==> src/rtl/logic_op_pkg.sv <==
// Shared opcode encoding for the bitwise logic pipe, plus a per-bit reference
// evaluator that the verification model uses.
package logic_op_pkg;

    typedef enum logic [2:0] {
        OP_NAND,
        OP_AND,
        OP_OR,
        OP_NOR,
        OP_XOR,
        OP_XNOR,
        OP_ANDN,
        OP_NOTA
    } logic_op_e;

    function automatic logic logic_eval(input logic_op_e op, input logic a, input logic b);
        logic r;
        r = 1'b0;
        case (op)
            OP_NAND: r = ~(a & b);
            OP_AND:  r = a & b;
            OP_OR:   r = a | b;
            OP_NOR:  r = ~(a | b);
            OP_XOR:  r = a ^ b;
            OP_XNOR: r = ~(a ^ b);
            OP_ANDN: r = a & ~b;
            OP_NOTA: r = ~a;
            default: r = 1'b0;
        endcase
        return r;
    endfunction

endpackage

==> src/rtl/logic_pipe_stage.sv <==
// One valid/ready register slice; the load enable (this slice's ready) is
// resolved by the parent so the whole ready chain sits in a single comb block.
module logic_pipe_stage #(
    parameter int W = 10
) (
    input  logic         clk,
    input  logic         rst_n,
    input  logic         ready,
    input  logic         in_valid,
    input  logic [W-1:0] in_data,
    output logic         out_valid,
    output logic [W-1:0] out_data
);

    // NOTE: sequential state uses <= so every slice samples its upstream
    // neighbour's pre-edge value; = here would let a beat race through stages.
    always_ff @(posedge clk or negedge rst_n) begin
        if (!rst_n) begin
            out_valid <= 1'b0;
        end else if (ready) begin
            out_valid <= in_valid;
        end
    end

    // NOTE: payload has no reset; it is only observed qualified by out_valid,
    // so leaving it off the reset tree keeps these as plain enable flops.
    always_ff @(posedge clk) begin
        if (ready && in_valid) begin
            out_data <= in_data;
        end
    end

endmodule

==> src/rtl/bitwise_logic_pipe.sv <==
// Runtime-selectable eight-function bitwise lane array with DEPTH registered,
// back-pressured stages, zero/all-ones flags and a saturating result counter.
module bitwise_logic_pipe
    import logic_op_pkg::*;
#(
    parameter int WIDTH = 8,
    parameter int DEPTH = 2,
    parameter int CNT_W = 16
) (
    input  logic             clk,
    input  logic             rst_n,
    input  logic             in_valid,
    output logic             in_ready,
    input  logic_op_e        op,
    input  logic [WIDTH-1:0] in1,
    input  logic [WIDTH-1:0] in2,
    output logic             out_valid,
    input  logic             out_ready,
    output logic [WIDTH-1:0] out,
    output logic             out_zero,
    output logic             out_ones,
    output logic [CNT_W-1:0] done_cnt
);

    localparam int SW = WIDTH + 2;

    logic [WIDTH-1:0] fn_res;
    logic [SW-1:0]    head_data;
    logic             stage_valid [DEPTH];
    logic [SW-1:0]    stage_data  [DEPTH];
    logic [DEPTH:0]   stage_ready;

    // NOTE: every always_comb output gets a default first so no path through
    // the case can leave it unassigned and infer a latch.
    always_comb begin
        fn_res = '0;
        case (op)
            OP_NAND: fn_res = ~(in1 & in2);
            OP_AND:  fn_res = in1 & in2;
            OP_OR:   fn_res = in1 | in2;
            OP_NOR:  fn_res = ~(in1 | in2);
            OP_XOR:  fn_res = in1 ^ in2;
            OP_XNOR: fn_res = ~(in1 ^ in2);
            OP_ANDN: fn_res = in1 & ~in2;
            OP_NOTA: fn_res = ~in1;
            default: fn_res = '0;
        endcase
    end

    assign head_data = {fn_res, ~|fn_res, &fn_res};

    // A slice may load when it is empty or its downstream neighbour is loading.
    always_comb begin
        stage_ready        = '0;
        stage_ready[DEPTH] = out_ready;
        for (int k = DEPTH - 1; k >= 0; k--) begin
            stage_ready[k] = !stage_valid[k] || stage_ready[k+1];
        end
    end

    for (genvar k = 0; k < DEPTH; k++) begin : g_stage
        logic          v_in;
        logic [SW-1:0] d_in;

        if (k == 0) begin : g_head
            assign v_in = in_valid;
            assign d_in = head_data;
        end else begin : g_link
            assign v_in = stage_valid[k-1];
            assign d_in = stage_data[k-1];
        end

        logic_pipe_stage #(.W(SW)) u_stage (
            .clk       (clk),
            .rst_n     (rst_n),
            .ready     (stage_ready[k]),
            .in_valid  (v_in),
            .in_data   (d_in),
            .out_valid (stage_valid[k]),
            .out_data  (stage_data[k])
        );
    end

    assign in_ready                   = stage_ready[0];
    assign out_valid                  = stage_valid[DEPTH-1];
    assign {out, out_zero, out_ones}  = stage_data[DEPTH-1];

    always_ff @(posedge clk or negedge rst_n) begin
        if (!rst_n) begin
            done_cnt <= '0;
        end else if (out_valid && out_ready && (done_cnt != {CNT_W{1'b1}})) begin
            done_cnt <= done_cnt + 1'b1;
        end
    end

endmodule
==> config.mk <==
export PLATFORM = asap7
export DESIGN_NAME = bitwise_logic_pipe
export DESIGN_NICKNAME = d
export VERILOG_FILES = /design/src/rtl/logic_op_pkg.sv /design/src/rtl/logic_pipe_stage.sv /design/src/rtl/bitwise_logic_pipe.sv
export SDC_FILE = /design/constraint.sdc
export NUM_CORES = 1
export LEC_CHECK = 0
export ABC_AREA = 1
export BUFFER_PORTS_ARGS = -buffer_cell BUFx2_ASAP7_75t_R
export CAP_MARGIN = 20
export CORE_UTILIZATION = 38
export CORNER = BC
export DETAILED_ROUTE_END_ITERATION = 12
export SYNTH_ARGS = -nofsm -noshare
export SYNTH_HDL_FRONTEND = slang
export SYNTH_HIERARCHICAL = 1
export SYNTH_MINIMUM_KEEP_SIZE = 0
export SYNTH_SLANG_ARGS = --single-unit
==> constraint.sdc <==
# times in ps, capacitances in fF
create_clock -name clk -period 350 [get_ports clk]
set_input_delay 70 -clock clk [delete_from_list [all_inputs] [get_ports clk]]
set_output_delay 70 -clock clk [all_outputs]
set_load 5 [all_outputs]
==> run_results.csv <==
group,metric,value,unit
worst_setup_path,r2r_cells,6,
logic_synthesis,synth_top_area_cell,"DFFASRHQNx1",
clock_tree,ctsLongestPathBuffers,2,
worst_setup_path,cp-start-kind,"flip-flop",
grt,grt_max_degree,23,
place,io_buffers,50,
grt,grt_pass1_vias,3642,
die,die_area,218,sq um
route,drt_iter0_drc,68,
timing,setup_viol,0,
clock_tree,post-cts-setup-buffers,0,
worst_setup_path,arrival,267,ps
timing,timing.hold.ws,32.9,ps
worst_setup_path,crit_fanout,9,
logic_synthesis,synth_seq_area_share,20.4,%
timing,fmaxAchievable,4210,MHz
clock_tree,htreeDepth,2,
logic_synthesis,synth_area_leaders,"DFFASRHQNx1 (11%), NOR2x1 (10%), DFFHQNx1 (9.4%)",
timing,rsz0062_at_grt,"no",
final_layout,area.sequential,12.7,sq um
logic_synthesis,synth.lib_cells_used.distinct,27,
status,outcome,"completed",
clock_tree,cts_hold_buf,0,
clock_tree,tritoncts,"done",
logic_synthesis,ys_seq_elements,38,
logic_synthesis,syn-instance-count,517,
timing,skew,2.12,ps
clock_tree,cts-buffers-inserted,5,
pwr,peakVddDrop,3.22,mV
final_layout,finalNonFillerCells,658,
grt,track_usage,5.95,%
logic_synthesis,yosys.cell_count.top_type,"INVx1",
timing,maxSlewHeadroom,67.2,%
clock_tree,cts-resized-gates,0,
route,first_pass_iters,4,
clock_tree,clkTransAtPathRegs,18,ps
clock_tree,clock_latency,42,ps
final_layout,num-nets-final,586,
route,finalWirelength,1.02,mm
grt,grt_pass1_wl,1.68,mm
clock_tree,clockRootBuffer,"BUFx4",
place,dpl.hpwl,824,um
logic_synthesis,syn-cell-area,62.0,sq um
clock_tree,clock_sinks,38,
timing,drv_slew,0,
logic_synthesis,synth_common_cells,"INVx1 (79), NOR2x1 (74), NAND2x1 (66)",
route,drcViolationCount,0,
run,max_cap_viol_count,0,
worst_setup_path,regToRegEndpoint,"done_cnt[0]",
timing,setup_tns,0,ps
logic_synthesis,ys_warn_count,34,
worst_setup_path,required,379,ps
pwr,p_per_area,13700,mW/mm^2
die,num_rows,47,
pwr,p_leak,39.6,nW
timing,post-route-period-util,67.9,%
logic_synthesis,synth_ff_type,"DFFHQNx1",
route,postRouteAntennaNets,0,
timing,hold_viol,0,
die,die_h,14.8,um
final_layout,n_antenna_cell,0,
die,core,162,sq um
worst_setup_path,reg2reg_setup_slack,112,ps
worst_setup_path,crit_type,"flip-flop to flip-flop",
final_layout,layout-drive-gt1-share,26.6,%
route,via_per_inst,5.80,
final_layout,multiInputGateArea,40.5,sq um
worst_hold_path,holdCritPathClass,"primary input to asynchronous set/reset pin",
pwr,total_power,911,uW
route,wl_per_cell,1.54,um
place,gp_congestion,0.563,
logic_synthesis,avgSynthCellArea,0.120,sq um
grt,overflow,0,
route,num_vias,3814,
final_layout,n_fill_cell,835,
worst_setup_path,end_kind,"flip-flop",
timing,worst_pin_slew,105,ps
die,start_util,38.3,%
die,ios,51,
logic_synthesis,async_flop_share,47.4,%
logic_synthesis,synth_top_area_share,11.0,%
final_layout,syn2layout_area_growth,7.39,%
timing,min_period,238,ps
place,dp.cells,650,
worst_setup_path,r2r_start,"done_cnt[1]",
die,die_width,14.8,um
stage by stage:
stage / instance area (sq um) / setup WS (ps) / utilization [%]
detailed placement: 65.4 / 67.8 / 40.5
global route: 66.6 / 104 / 41.2
CTS: 66.6 / 111 / 41.2
global placement: 65.4 / 70.5 / 40.5
floorplan: 62.6 / 103 / -
finish: 66.6 / 112 / 41.2
layout make-up:
type | instances | share of cell area (%)
clock inverter | 1 | 0.110
tap | 94 | 4.12
sequential | 38 | 19.0
inverter | 100 | 7.10
timing repair buffer | 54 | 6.00
multi-input combinational | 346 | 60.9
clock buffer | 7 | 1.60
tie | 18 | 1.18
layer usage:
metal | global-route usage, % | wire (um) | share of wire (%)
M2 | 13.1 | 406 | 40
M3 | 12.5 | 517 | 51
M4 | 1.66 | 61 | 6.0
M5 | 1.58 | 29 | 2.9
M6 | 0 | 0 | 0
M7 | 0 | 0 | 0
registers in the layout (all words and copies together) (netlist names):
signal                     count
done_cnt                      16
g_stage.u_stage/out_valid      2
g_stage.u_stage/out_data      20
cell families (layout without fill, tap and decap cells):
| kind of cell | after synthesis | in the layout | synth area share [%] |
|---|---|---|---|
| buffers and inverters | 130 | 162 | 14.0 |
| XOR/XNOR | 22 | 22 | 5.69 |
| AND/OR/NAND/NOR | 233 | 233 | 42.8 |
| other | 3 | 18 | 0.212 |
| flip-flops | 38 | 38 | 20.4 |
| AO/OA/AOI/OAI | 91 | 91 | 16.9 |
critical path: stages (launching register included):
cell         delay, ps
DFFASRHQNx1         52
NOR2x1              22
NAND3x1             23
NOR3x1              26
NAND3x2             31
OAI21x1             33
XOR2x2              33
where the power goes:
group          switching [mW]  total [mW]  internal [mW]  leakage, nW
clock network          0.0598       0.140         0.0805        0.973
logic                   0.306       0.487          0.181         33.3
registers              0.0475       0.283          0.236         5.38
layout by cell type (no fill, tap or decap), drive strengths merged:
| cell | count |
|---|---|
| OR2 | 2 |
| TIEHI | 18 |
| XNOR2 | 6 |
| AO21 | 4 |
| XOR2 | 16 |
| AND2 | 7 |
| AND3 | 5 |
| NOR2 | 78 |
| NAND2 | 89 |
| AOI21 | 50 |
| DFFHQN | 20 |
| NOR3 | 10 |
| INV | 101 |
| NAND3 | 42 |
| DFFASRHQN | 18 |
| BUF | 61 |
| OA21 | 3 |
| OAI21 | 34 |
how the worst max path moves through the flow:
stage / startpoint / endpoint
floorplan: op[0] / g_stage[0].u_stage/out_data[1]
global placement: op[1] / g_stage[0].u_stage/out_data[1]
detailed placement: op[1] / g_stage[0].u_stage/out_data[1]
CTS: done_cnt[1] / done_cnt[0]
global route: done_cnt[1] / done_cnt[0]
finish: done_cnt[1] / done_cnt[0]
No activity file was read; power rests on OpenSTA's default activity.
